### src/rtl/load_store_unit.sv
// Load/store initiator for a synchronous block-RAM data-memory slice.
// Accepts one request at a time, checks alignment and returns the result or a fault on a valid/ready channel.
module load_store_unit #(
  parameter int         ADDR_WIDTH = 11,
  parameter logic [1:0] WIDTH_WORD = 2'b00,
  parameter logic [1:0] WIDTH_HALF = 2'b01,
  parameter logic [1:0] WIDTH_BYTE = 2'b10
) (
  input  logic                  clk,
  input  logic                  reset_n,
  input  logic                  req_valid,
  output logic                  req_ready,
  input  logic                  req_write,
  input  logic [1:0]            req_width,
  input  logic                  req_signed,
  input  logic [ADDR_WIDTH-1:0] req_addr,
  input  logic [31:0]           req_wdata,
  output logic                  resp_valid,
  input  logic                  resp_ready,
  output logic [31:0]           resp_rdata,
  output logic                  resp_fault,
  output logic                  busy,
  output logic                  mem_ren,
  output logic                  mem_wen,
  output logic [1:0]            mem_width_mode,
  output logic                  mem_signed_mode,
  output logic [ADDR_WIDTH-1:0] mem_addr,
  output logic [31:0]           mem_wdata,
  input  logic [31:0]           mem_rdata
);

  typedef enum logic [2:0] {
    IDLE      = 3'd0,
    LOAD_ADDR = 3'd1,
    LOAD_DATA = 3'd2,
    STORE     = 3'd3,
    RESP      = 3'd4
  } state_e;

  state_e                state_q, state_d;
  logic                  write_q, write_d;
  logic [1:0]            width_q, width_d;
  logic                  signed_q, signed_d;
  logic [ADDR_WIDTH-1:0] addr_q, addr_d;
  logic [31:0]           wdata_q, wdata_d;
  logic                  fault_q, fault_d;
  logic [31:0]           rdata_q, rdata_d;

  logic reqReserved;
  logic reqMisaligned;
  logic reqFault;
  logic memActive;

  // Half-words at offset 01 are legal; only offset 11 would straddle a word boundary.
  always_comb begin
    reqReserved   = (req_width != WIDTH_WORD) && (req_width != WIDTH_HALF) &&
                    (req_width != WIDTH_BYTE);
    reqMisaligned = ((req_width == WIDTH_WORD) && (req_addr[1:0] != 2'b00)) ||
                    ((req_width == WIDTH_HALF) && (req_addr[1:0] == 2'b11));
    reqFault      = reqReserved || reqMisaligned;
  end

  always_comb begin
    state_d  = state_q;
    write_d  = write_q;
    width_d  = width_q;
    signed_d = signed_q;
    addr_d   = addr_q;
    wdata_d  = wdata_q;
    fault_d  = fault_q;
    rdata_d  = rdata_q;
    unique case (state_q)
      IDLE: begin
        if (req_valid) begin
          write_d  = req_write;
          width_d  = req_width;
          signed_d = req_signed;
          addr_d   = req_addr;
          wdata_d  = req_wdata;
          fault_d  = reqFault;
          rdata_d  = 32'd0;
          if (reqFault) begin
            state_d = RESP;
          end else if (req_write) begin
            state_d = STORE;
          end else begin
            state_d = LOAD_ADDR;
          end
        end
      end
      LOAD_ADDR: state_d = LOAD_DATA;
      LOAD_DATA: begin
        rdata_d = mem_rdata;
        state_d = RESP;
      end
      STORE: state_d = RESP;
      RESP: begin
        if (resp_ready) begin
          fault_d = 1'b0;
          rdata_d = 32'd0;
          state_d = IDLE;
        end
      end
      default: state_d = IDLE;
    endcase
  end

  always_ff @(posedge clk or negedge reset_n) begin
    if (!reset_n) begin
      state_q  <= IDLE;
      write_q  <= 1'b0;
      width_q  <= 2'b00;
      signed_q <= 1'b0;
      addr_q   <= '0;
      wdata_q  <= 32'd0;
      fault_q  <= 1'b0;
      rdata_q  <= 32'd0;
    end else begin
      state_q  <= state_d;
      write_q  <= write_d;
      width_q  <= width_d;
      signed_q <= signed_d;
      addr_q   <= addr_d;
      wdata_q  <= wdata_d;
      fault_q  <= fault_d;
      rdata_q  <= rdata_d;
    end
  end

  // The memory lines carry only the latched request, so req_* may change freely while busy.
  always_comb begin
    memActive       = (state_q == LOAD_ADDR) || (state_q == LOAD_DATA) || (state_q == STORE);
    req_ready       = (state_q == IDLE);
    busy            = (state_q != IDLE);
    mem_ren         = (state_q == LOAD_ADDR) || (state_q == LOAD_DATA);
    mem_wen         = (state_q == STORE);
    mem_width_mode  = 2'b00;
    mem_signed_mode = 1'b0;
    mem_addr        = '0;
    mem_wdata       = 32'd0;
    if (memActive) begin
      mem_width_mode  = width_q;
      mem_signed_mode = signed_q;
      mem_addr        = addr_q;
      mem_wdata       = wdata_q;
    end
    resp_valid = (state_q == RESP);
    resp_fault = (state_q == RESP) && fault_q;
    resp_rdata = 32'd0;
    if ((state_q == RESP) && !fault_q && !write_q) begin
      resp_rdata = rdata_q;
    end
  end

  // Protocol invariants on the memory side.
  assert property (@(posedge clk) disable iff (!reset_n) !(mem_ren && mem_wen));
  assert property (@(posedge clk) disable iff (!reset_n)
                   (state_q == LOAD_ADDR) |=> (state_q == LOAD_DATA));
  assert property (@(posedge clk) disable iff (!reset_n)
                   (resp_valid && !resp_ready) |=> (resp_valid && $stable(resp_rdata) && $stable(resp_fault)));

endmodule

### config.mk
export PLATFORM = asap7
export DESIGN_NAME = load_store_unit
export DESIGN_NICKNAME = d
export VERILOG_FILES = /design/src/rtl/load_store_unit.sv
export SDC_FILE = /design/constraint.sdc
export NUM_CORES = 1
export LEC_CHECK = 0
export BUFFER_PORTS_ARGS = -buffer_cell BUFx4_ASAP7_75t_R
export CAP_MARGIN = 20
export CELL_PAD_IN_SITES_DETAIL_PLACEMENT = 1
export CELL_PAD_IN_SITES_GLOBAL_PLACEMENT = 1
export CORE_MARGIN = 2
export CORE_UTILIZATION = 43
export CORNER = TC
export DETAILED_ROUTE_END_ITERATION = 12
export PLACE_DENSITY_LB_ADDON = 0.1
export RECOVER_POWER = 25
export SYNTH_ARGS = -nofsm -noshare
export SYNTH_HDL_FRONTEND = slang
export SYNTH_SLANG_ARGS = --single-unit
### constraint.sdc
# times in ps, capacitances in fF
create_clock -name clk -period 580 [get_ports clk]
set_input_delay 174 -clock clk [delete_from_list [all_inputs] [get_ports clk]]
set_output_delay 174 -clock clk [all_outputs]
set_load 2 [all_outputs]
# Yosys cells after proc, flatten, opt, wreduce, memory -nomap -nowiden
# Index checks and enable logic that the tools add are counted.
# Widths: inputs -> output; s select.
dict set report op_classes {
  addsub 0
  mul 0
  n_div 0
  magnitude_cmp 0
  n_eq_ne 10
  n_shift 0
  muxes 16
  bitwise 0
  n_reduce_logical 25
}
# operator n
set ops {}
lappend ops {{$mux 32} 4}
lappend ops {{$pmux 32 s3} 1}
lappend ops {{$pmux 3 s4} 1}
lappend ops {{$mux 11} 1}
lappend ops {{$mux 3} 3}
lappend ops {{$logic_and 1x1->1} 7}
lappend ops {{$eq 3x2->1 const B} 2}
lappend ops {{$reduce_and 3->1} 2}
lappend ops {{$reduce_bool 2->1} 3}
lappend ops {{$reduce_bool 3->1} 2}
lappend ops {{$logic_or 1x1->1} 4}
lappend ops {{$mux 2} 2}
lappend ops {{$ne 2x1->1 const B} 2}
lappend ops {{$ne 2x2->1 const B} 2}
lappend ops {{$reduce_and 2->1} 2}
lappend ops {{$eq 3x1->1 const B} 1}
lappend ops {{$eq 3x3->1 const B} 1}
lappend ops {{$logic_not 3->1} 1}
lappend ops {{$mux 1} 3}
lappend ops {{$eq 2x1->1 const B} 1}
lappend ops {{$eq 2x2->1 const B} 1}
lappend ops {{$logic_not 1->1} 2}
lappend ops {{$logic_not 2->1} 1}
lappend ops {{$pmux 1 s2} 1}
lappend ops {{$reduce_or 2->1} 1}
dict set report totals {
  reg_bits 83
  latchBits 0
  ram_bits 0
  mem_bits_ro 0
  out_inout_bits 84
  memories 0
}

# Logic depth before layout (Yosys ltp)
# Gate-level depths: netlist of the first run.
dict set report depth {
  depth_word 7
  ltp_mapped 7
}

# Worst setup path after synthesis of the first run
# Ideal clock, no wire load.
dict set report synth_path {
  path_kind {register to output}
  start {reg state_q[0]}
  end {out resp_rdata[10]}
  arrival_time_ps 221.8
  slack_ps 184.2
  path_stages_with_launch 6
  path_cell_list {DFFASRHQNx1 > NAND2x1 > OR4x1 > BUFx2 > BUFx3 > NOR2x1}
}
dict set report synth_via {
  elab_chain_cells 4
}
# element line_no
set synth_lines {}
lappend synth_lines {{from (decl)} 40} ;# state_e state_q, state_d;
lappend synth_lines {{from (signal assigned)} 119} ;# state_q <= state_d;
lappend synth_lines {{$eq 3x3->1} 150} ;# if ((state_q == RESP) && !fault_q && !write_q) begin
lappend synth_lines {{$logic_and 1x1->1 (2 in a row)} 150}
lappend synth_lines {{$mux 32} 150}
lappend synth_lines {{to (decl)} 20} ;# output logic [31:0] resp_rdata,
# No other way between the ends.

# Worst setup path in the final report of the first run
dict set report layout_path {
  start {reg state_q[0]}
  end {out resp_rdata[26]}
}
# The elaborated chain is that of the path after synthesis.

==> metrics.md, run 1 <==
| Metric | Value |
|---|---|
| Post-CTS Hold Buffers | 0 |
| Syn Std Cell Area | 58.2 sq um |
| Post-synthesis sequential area ratio | 54.0% |
| Distinct cells, synth | 22 |
| Peak VDD IR | 0.00285 V |
| CP cell instances | NAND2x1, OR4x1, BUFx3, NOR2x1, BUFx4 |
| CP arrival | 354 ps |
| Simple-Gate Fraction of Synth Area | between 20% and 30% |
| Clk_skew | between 3 and 4 ps |
| Die area | 245 sq um |
| Die H | 15.6 um |
| Clock Power Share | 13.4% |
| Commonest cells after routing, fill and taps aside | BUFx4 (174), NOR2x1 (127), DFFASRHQNx1 (83), TIEHIx1 (83), AO21x1 (51) |
| DRT Pass-1 Iters | 4 |
| Antenna Nets Post-Route | 0 |
| CP delay by family, top | simple AND/OR/NAND/NOR gates |
| Adder-Cell Fraction of Synth Area | 0% |
| Slowest cell on crit path | DFFASRHQNx1 |
| Yosys reg bits | 83 |
| Xor/xnor share of the synthesized area | 0.275% |
| Total power | 0.761 mW |
| Commonest non-fill, non-tap cell in the layout | BUFx4 |
| Startpoint Class | flip-flop |
| HP Class | reg -> reg |
| Die Width | 15.6 um |
| Synthesized area per cell | 0.152 sq um |
| Num rows | 42 |
| Final Hold Fails | 0 |
| Core area | around 130 sq um |
| Logic pwr share | 42.9% |
| CTS tree | built |
| Int Power | 0.471 mW |
| Initial Utilization | 44.4% |
| Largest family of logic cells by synthesized area | simple AND/OR/NAND/NOR gates |
| Synth Warn # | 1 |
| Number of vias per cell | 6.06 |
| Detailed Route Iter0 Violations | 111 |
| Minimum clock period | 528 ps |
| Postcts setup bufs | 0 |
| Outcome | finished with violations |
| Net Sw Power | 0.289 mW |
| Post-CTS Resized | 0 |
| GR Util All Layers | 7.69% |
| Switching part of the total | 38.0% |
| Final setup viols | 0 |
| Sequential share of power | approximately 44% |
| Critical Path RT | between 400 and 500 ps |
| Failing checks | max-slew violations |
| Crit Path Category | reg -> out |
| Buffers on Ports | 166 |
| Pwr per Cell Area | 9460 mW/mm^2 |
| DP HPWL | 1.17 mm |
| Nets | between 700 and 800 |
| FMAX | 1890 MHz |
| ANT cells | 0 |
| Gpl congestion | 0.566 |
| CTS H-tree depth | 3 |
| Clk sinks | 83 |
| Largest net degree at the start of global routing | 95 |
| Global-route wire length before repair | 2.37 mm |
| Worst setup EP type | output port |
| Setup TNS Final | 0 ps |
| Gr ovfl total | 0 |
| Share of layout cells above drive strength 1 | 30.8% |
| Post-route DRC | 0 |
| Worst-path clk slew | 23 ps |
| Final wirelength | about 1.5 mm |
| Vias in the first global route | between 4000 and 5000 |
| Number of max-cap violations | 0 |
| Period utilisation layout | 91.1% |
| Slew Limit Fails | 84 |
| CP peak stage delay | 82 ps |
| Post-Synthesis Cells | 383 |
| Compound-cell area share of the yosys netlist | between 10% and 20% |
| Via count | 4293 |
| Least-Margin Pin Slew | 386 ps |
| Worst-path maximum fanout | 32 |
| Top Ports | 167 |
| Detailed-route wire length per cell | 2.14 um |
| LEAKAGE | between 50 and 60 nW |
| Num CTS Buffers | 9 |
| Area Overhead vs Synth | 38.1% |
| Final core occ | about three fifths |
| Clock tree buffer depth | 2 |
| CTS Root Cell | BUFx4 |
| Max-slew headroom | -20.6% |
| RSZ-0062 raised after global routing | no |
| Worst-Skew Late Latency | between 60 and 70 ps |
| Worst path bufs/invs | 2 |
[sequential cells by signal, indices dropped and copies added (netlist names)]
signal / cells
signed_q: 1
fault_q: 1
width_q: 2
state_q: 3
write_q: 1
rdata_q: 32
wdata_q: 32
addr_q: 11
[through the flow]
| stage | hold slack [ps] | instance area (sq um) | worst slack (ps) | std cells |
|---|---|---|---|---|
| final | 70.2 | 80.4 | 51.7 | 708 |
| after global routing | 72.9 | 80.4 | 37.1 | 708 |
| after detailed placement | 70.5 | 78.8 | 130 | 692 |
| after CTS | 70.1 | 80.5 | 56.3 | 708 |
| after floorplan | 67.8 | 61.8 | 184 | 465 |
| after global placement | 71.8 | 78.8 | 143 | 692 |
[power groups by stage]
stage / combinational, mW / clock (mW) / sequential, mW
2_1_floorplan: 0.255 / 0 / 0.326
3_3_place_gp: 0.324 / 0 / 0.334
3_5_place_dp: 0.328 / 0 / 0.337
4_1_cts: 0.331 / 0.105 / 0.332
5_1_grt: 0.346 / 0.110 / 0.338
6_report: 0.327 / 0.102 / 0.332
[path summary, 6_finish.rpt]
check                            from  cells after the start             end  slack [ps]
setup / recovery           state_q[0]                      5  resp_rdata[26]          52
hold / removal                write_q                      2         write_q          70
setup reg to reg           state_q[2]                      4      wdata_q[6]         229
hold reg to reg               write_q                      2         write_q          70
max in group asynchronous     reset_n                      1      wdata_q[5]         313
min in group asynchronous     reset_n                      1       addr_q[2]         186
[worst reg2reg max path: cells and delay by family, from the launching register on]
kind,cells,stage delay (ps)
DFF,1,112
AOI/OAI and AO/OA,1,28
and+or+nand+nor,3,205
[area by class of cell]
class                   instances  area [sq um]
clock buffers                  15          1.59
clock inverters                 1        0.0729
fillers                       997          50.6
inverters                      40          1.75
multi-input cells             233          22.3
flip-flops and latches         83          31.5
well taps                      84          2.45
tie cells                      83          3.63
repair buffers                169          17.2
[synthesized netlist by cell type]
cell | instances | area [sq um]
AOI211x1 | 2 | 0.350
TIEHIx1 | 1 | 0.0437
AND3x1 | 5 | 0.437
AO22x1 | 33 | 4.33
NOR2x1 | 127 | 11.1
DFFASRHQNx1 | 83 | 31.5
INVx1 | 40 | 1.75
OR4x1 | 1 | 0.102
AND2x2 | 1 | 0.0875
OR3x1 | 2 | 0.175
OAI21x1 | 1 | 0.117
XOR2x2 | 1 | 0.160
AO21x1 | 51 | 4.46
BUFx6f | 1 | 0.146
BUFx2 | 12 | 0.875
NAND2x2 | 1 | 0.146
BUFx12f | 3 | 0.787
OA211x2 | 1 | 0.117
OA21x2 | 2 | 0.204
BUFx3 | 10 | 0.875
NAND2x1 | 4 | 0.350
AND2x4 | 1 | 0.146
[metal layers]
metal  wire, um  vias up  global-route usage (%)
M7            0        -                       0
M6            0        0                       0
M5          145        2                    4.94
M4          198      110                    4.90
M3          661      267                    13.6
M2          512     2305                    15.0
M1            -     1609                       -
[cell families after synthesis]
| logic type | Yosys count |
|---|---|
| xor+xnor | 1 |
| compound gates | 90 |
| other cells | 1 |
| flops | 83 |
| simple gates | 142 |
| buf+inv | 66 |
Power figures use the tool's default switching activity.
==> run 2, diff against run 1 <==
--- a/config.mk
+++ b/config.mk
@@ -7,3 +7,3 @@
 export LEC_CHECK = 0
-export BUFFER_PORTS_ARGS = -buffer_cell BUFx4_ASAP7_75t_R
+export BUFFER_PORTS_ARGS = -buffer_cell BUFx2_ASAP7_75t_R
 export CAP_MARGIN = 20
==> constraint.sdc (replaced) <==
# times in ps, capacitances in fF
create_clock -name clk -period 580 [get_ports clk]
set_input_delay 116 -clock clk [delete_from_list [all_inputs] [get_ports clk]]
set_output_delay 116 -clock clk [all_outputs]
set_load 2 [all_outputs]
==> metrics.md, run 2 (synthesized netlist as in run 1, its figures left out) <==
| Metric | Value |
|---|---|
| Final setup viols | 0 (unchanged) |
| Least-Margin Pin Slew | 372 ps (-14.2 ps) |
| FMAX | 2160 MHz (+14%) |
| Post-DP Area | 74.1 sq um (-6.0%) |
| Slew Limit Fails | 84 (unchanged) |
| Worst-path clk slew | 25 ps (+2 ps) |
| Switching part of the total | 39.2% (+1.2 points) |
| Nets | 703 (+0.14%) |
| LEAKAGE | 48.0 nW (-19%) |
| Hold path depth | 2 (unchanged) |
| Num rows | 42 (unchanged) |
| Die area | 245 sq um (unchanged) |
| CP arrival | 347 ps (-8 ps) |
| Length of routed wiring on M2 | 506 um (-1.2%) |
| Post-CTS Resized | 0 (unchanged) |
| Die Width | 15.6 um (unchanged) |
| Via count | 4227 (-1.5%) |
| Final Hold Fails | 0 (unchanged) |
| CTS tree | built |
| Worst-Skew Late Latency | 64 ps (about the same) |
| Share of layout cells above drive strength 1 | 30.8% (unchanged) |
| Clk sinks | 83 (unchanged) |
| Detailed Route Iter0 Violations | 142 (+28%) |
| Postcts setup bufs | 0 (unchanged) |
| Worst-path maximum fanout | 32 (unchanged) |
| Final core occ | 57.8% (-3.6 points) |
| Minimum clock period | 463 ps (-65.5 ps) |
| Outcome | finished with violations |
| Net Sw Power | 0.289 mW (about the same) |
| Clock Power Share | 14.3% (+0.9 points) |
| Num CTS Buffers | 9 (unchanged) |
| Number of vias per cell | 5.97 (-1.5%) |
| HP Class | in -> reg |
| Buffers on Ports | 166 (unchanged) |
| Number of max-cap violations | 0 (unchanged) |
| Detailed-route wire length per cell | 2.12 um (-1.1%) |
| Initial Utilization | 44.4% (unchanged) |
| Crit. path cell count | 5 (unchanged) |
| R2R depth | 4 (unchanged) |
| Final WS setup | 117 ps (+65.5 ps) |
| Commonest non-fill, non-tap cell in the layout | BUFx2 |
| Post-route DRC | 0 (unchanged) |
| Startpoint Class | flip-flop |
| Slowest cell on crit path | DFFASRHQNx1 |
| Antenna Nets Post-Route | 0 (unchanged) |
| Final wirelength | 1.50 mm (-1.1%) |
| CP delay by family, top | simple AND/OR/NAND/NOR gates |
| Worst slack, placed | 195 ps (+65.0 ps) |
| Failing checks | max-slew violations |
| M3 WL post-DR | 613 um (-7.3%) |
| M4 Routed Length | 208 um (+5.1%) |
| Critical Path RT | 464 ps (+58 ps) |
| Clock tree buffer depth | 2 (unchanged) |
| RSZ-0062 raised after global routing | no |
| Period utilisation layout | 79.8% (-11 points) |
| Int Power | 0.448 mW (-5.1%) |
| Logic pwr share | 40.7% (-2.2 points) |
| Core area | 131 sq um (unchanged) |
| Global-route wire length before repair | 2.28 mm (-3.7%) |
| Vias in the first global route | 4235 (-1.6%) |
| Post-CTS Hold Buffers | 0 (unchanged) |
| DRT Pass-1 Iters | 4 (unchanged) |
| Pwr per Cell Area | 9730 mW/mm^2 (+2.9%) |
| Final Cell Area | 75.7 sq um (-5.9%) |
| Max-slew headroom | -16.1% (+4.5 points) |
| Sequential share of power | 45.0% (+1.3 points) |
| Largest net degree at the start of global routing | 95 (unchanged) |
| Commonest cells after routing, fill and taps aside | BUFx2 (169), NOR2x1 (127), DFFASRHQNx1 (83), TIEHIx1 (83), AO21x1 (51) |
| DP HPWL | 1.15 mm (-1.3%) |
| Setup TNS Final | 0 ps (unchanged) |
| CTS H-tree depth | 3 (unchanged) |
| Largest regs | rdata_q x32, wdata_q x32, addr_q x11 |
| Peak VDD IR | 0.00275 V (-3.5%) |
| GR Util All Layers | 7.47% (-0.22 points) |
| Die H | 15.6 um (unchanged) |
| Gr ovfl total | 0 (unchanged) |
| Crit Path Category | reg -> out |
| CP cell instances | NAND2x1, OR4x1, BUFx3, NOR2x1, BUFx2 |
| CP peak stage delay | 83 ps (about the same) |
| Top Ports | 167 (unchanged) |
| Clk_skew | 4.25 ps (+0.372 ps) |
| Gpl congestion | 0.556 (-1.9%) |
| ANT cells | 0 (unchanged) |
| Worst path bufs/invs | 2 (unchanged) |
| Worst setup EP type | output port |
| CTS Root Cell | BUFx4 |
| Area Overhead vs Synth | 30.0% |
## run 2: cell types whose count changed in the layout (fill, tap and decap cells not counted)
cell,change
BUFx8,+1
BUFx4,-165
BUFx2,+164
## run 2: worst paths after layout
check	startpoint	to	slack, ps
setup / recovery	state_q[0]	resp_rdata[29]	117
hold / removal	req_wdata[8]	wdata_q[8]	68
setup reg to reg	state_q[2]	wdata_q[6]	227
hold reg to reg	write_q	write_q	71
max in group asynchronous	reset_n	rdata_q[21]	367
min in group asynchronous	reset_n	addr_q[7]	141
## run 2: through the flow
stage | total power, mW | hold WS (ps) | std cells
CTS | 0.744 | 65.2 | 708
global placement | 0.632 | 71.9 | 693
global route | 0.769 | 62.2 | 708
detailed placement | 0.639 | 71.9 | 693
floorplan | 0.581 | 67.8 | 465
finish | 0.737 | 68.3 | 708
## run 2: final cells by class
type,instances,area (sq um)
multi-input combinational,233,22.3
timing repair buffer,170,12.4
clock inverter,1,0.0729
tap,84,2.45
tie,83,3.63
fill,994,55.3
inverter,40,1.75
sequential,83,31.5
clock buffer,14,1.62
## run 2: layer usage
layer	up-vias	GRT usage, %
M7	-	0
M6	0	0
M5	4	5.81
M4	111	4.75
M3	287	12.8
M2	2215	14.2
M1	1610	-
## run 2: power by group through the flow
stage	logic (mW)	clock network (mW)	registers, mW
finish	0.300	0.105	0.332
global route	0.319	0.112	0.337
floorplan	0.255	0	0.326
CTS	0.305	0.107	0.332
detailed placement	0.303	0	0.336
global placement	0.298	0	0.334
## run 2: worst register-to-register path, delay by kind of cell, from the launching register on
family	cells	stage delay [ps]
AO/OA/AOI/OAI	1	28
AND/OR/NAND/NOR	3	207
flip-flops	1	112
==> run 3, diff against run 2 <==
Settings changed: CORE_UTILIZATION 43 to 36.
Clock period 580 ps to 420 ps, I/O delays scaled along.
==> metrics.md, run 3 (synthesized netlist as in run 1, its figures left out) <==
| Metric | Value |
|---|---|
| ANT cells | 0 (unchanged) |
| Critical Path Source | state_q[0] |
| Share of layout cells above drive strength 1 | 31.7% (+0.93 points) |
| Minimum clock period | slightly above 400 ps |
| Nets | 709 (+0.85%) |
| HP Class | in -> async |
| Area Overhead vs Synth | 31.8% |
| Final core occ | 48.9% (-8.9 points) |
| Core area | 157 sq um (+20%) |
| Clock tree buffer depth | 2 (unchanged) |
| Num rows | 46 (+9.5%) |
| Number of vias per cell | 6.00 (+0.47%) |
| Slew Limit Fails | 0 (-100%) |
| Commonest cells after routing, fill and taps aside | BUFx2 (168), NOR2x1 (127), DFFASRHQNx1 (83), TIEHIx1 (83), AO21x1 (51) |
| Period utilisation layout | 96.2% |
| Peak VDD IR | 0.00247 V (-10%) |
| Die area | 279 sq um (+14%) |
| Outcome | finished clean |
| Setup TNS Final | 0 ps (unchanged) |
| Final Hold Fails | 0 (unchanged) |
| Sequential Area | 31.5 sq um (unchanged) |
| Die H | 16.7 um (+6.9%) |
| DP HPWL | 1.17 mm (+1.6%) |
| Final wirelength | 1.53 mm (+2.3%) |
| Num CTS Buffers | 9 (unchanged) |
| Post-route DRC | 0 (unchanged) |
| Pwr per Cell Area | 13400 mW/mm^2 (+38%) |
| RR Startpoint | state_q[0] |
| Max-slew headroom | 24.8% (+41 points) |
| Detailed-route wire length per cell | 2.12 um (+0.14%) |
| Gr ovfl total | 0 (unchanged) |
| GR Util All Layers | 6.61% (-0.86 points) |
| Startpoint Class | flip-flop |
| CP arrival | 320 ps (-27 ps) |
| Top Ports | 167 (unchanged) |
| LEAKAGE | 49.4 nW (+2.8%) |
| CTS Root Cell | BUFx4 |
| CTS H-tree depth | 3 (unchanged) |
| Die Width | 16.7 um (+6.9%) |
| Largest regs | rdata_q x32, wdata_q x32, addr_q x11 |
| Clk_skew | 3.92 ps (-0.336 ps) |
| RSZ-0062 raised after global routing | no |
| FMAX | 2470 MHz |
| Worst-path maximum fanout | 32 (unchanged) |
| Antenna Nets Post-Route | 0 (unchanged) |
| CTS tree | built |
| Crit Path Category | reg -> out |
| Post-CTS Hold Buffers | 0 (unchanged) |
| Worst-Skew Late Latency | 64 ps (about the same) |
| Number of max-cap violations | 0 (unchanged) |
| Critical Path RT | 336 ps (-128 ps) |
| Commonest non-fill, non-tap cell in the layout | BUFx2 |
| Buffers on Ports | 166 (unchanged) |
| Least-Margin Pin Slew | 240 ps (-131 ps) |
| Vias in the first global route | 4301 (+1.6%) |
| Worst setup EP type | output port |
| Via count | 4337 (+2.6%) |
| Worst-path clk slew | 25 ps (about the same) |
| Area of the multi-input gates | 22.4 sq um (+0.26%) |
| Initial Utilization | 37.1% (-7.3 points) |
| DRT Pass-1 Iters | 4 (unchanged) |
| Global-route wire length before repair | 2.34 mm (+2.6%) |
| Final setup viols | 0 (unchanged) |
| Fillers | 1108 (+11%) |
| Largest net degree at the start of global routing | 55 (-42%) |
| Clk sinks | 83 (unchanged) |
| Detailed Route Iter0 Violations | 165 (+16%) |
| Gpl congestion | 0.545 (-1.9%) |
## run 3: cell count changes in the layout (fill, tap and decap cells not counted)
cell     before  now
BUFx6f        0    2
BUFx10        1    2
NAND2x2       1    2
BUFx3         3    6
INVx3         1    3
NAND2x1       4    3
BUFx2       169  168
BUFx8         2    1
BUFx5         0    1
## run 3: final timing paths
kind	to	slack, ps	cells past startpoint
worst min-delay path	wdata_q[10]	34	1
max in group asynchronous	rdata_q[29]	205	2
min in group clk	wdata_q[24]	36	2
worst max register to register	wdata_q[10]	95	6
worst max-delay path	resp_rdata[25]	16	5
worst min register to register	write_q	72	2
## run 3: cell type report
| type | instances | area share [%] |
|---|---|---|
| flip-flops and latches | 83 | 41.0 |
| multi-input cells | 233 | 29.1 |
| repair buffers | 176 | 17.1 |
| tie cells | 83 | 4.73 |
| well taps | 92 | 3.49 |
| inverters | 40 | 2.28 |
| clock buffers | 13 | 2.05 |
| clock inverters | 3 | 0.285 |
## run 3: critical path: stages, from the launching register on
cell and delay [ps]:
DFFASRHQNx1 81, NAND2x2 25, OR4x1 41, BUFx5 39
NOR2x1 21, BUFx2 26
## run 3: power by group
part | total [mW] | leakage, nW | internal (mW) | switching (mW)
combinational | 0.427 | 33.7 | 0.191 | 0.236
sequential | 0.454 | 13.5 | 0.364 | 0.0898
clock | 0.151 | 2.23 | 0.0715 | 0.0798
## run 3: per-layer routing
| metal | vias to the layer above | GRT usage, % | wire (um) | share of wire, % |
|---|---|---|---|---|
| M1 | 1623 | - | - | - |
| M2 | 2341 | 13.6 | 579 | 38 |
| M3 | 264 | 11.2 | 638 | 42 |
| M4 | 109 | 4.33 | 193 | 13 |
| M5 | 0 | 3.79 | 123 | 8.0 |
| M6 | 0 | 0 | 0 | 0 |
| M7 | - | 0 | 0 | 0 |
## run 3: timing repair
| action | CTS | global route |
|---|---|---|
| setup buffers | 0 | 2 |
| gates resized for setup | 2 | 2 |
| setup endpoints to repair | 32 | 28 |
## run 3: per-stage QoR
stage	hold WS [ps]	setup slack (ps)	total power, mW	std cells	cell area (sq um)
finish	34.3	15.8	1.03	723	76.8
global route	29.4	1.02	1.08	723	76.8
CTS	33.3	3.41	1.04	721	76.6
detailed placement	71.9	64.4	0.888	705	74.8
global placement	71.7	73.4	0.882	705	74.8
floorplan	62.8	114	0.802	465	61.8
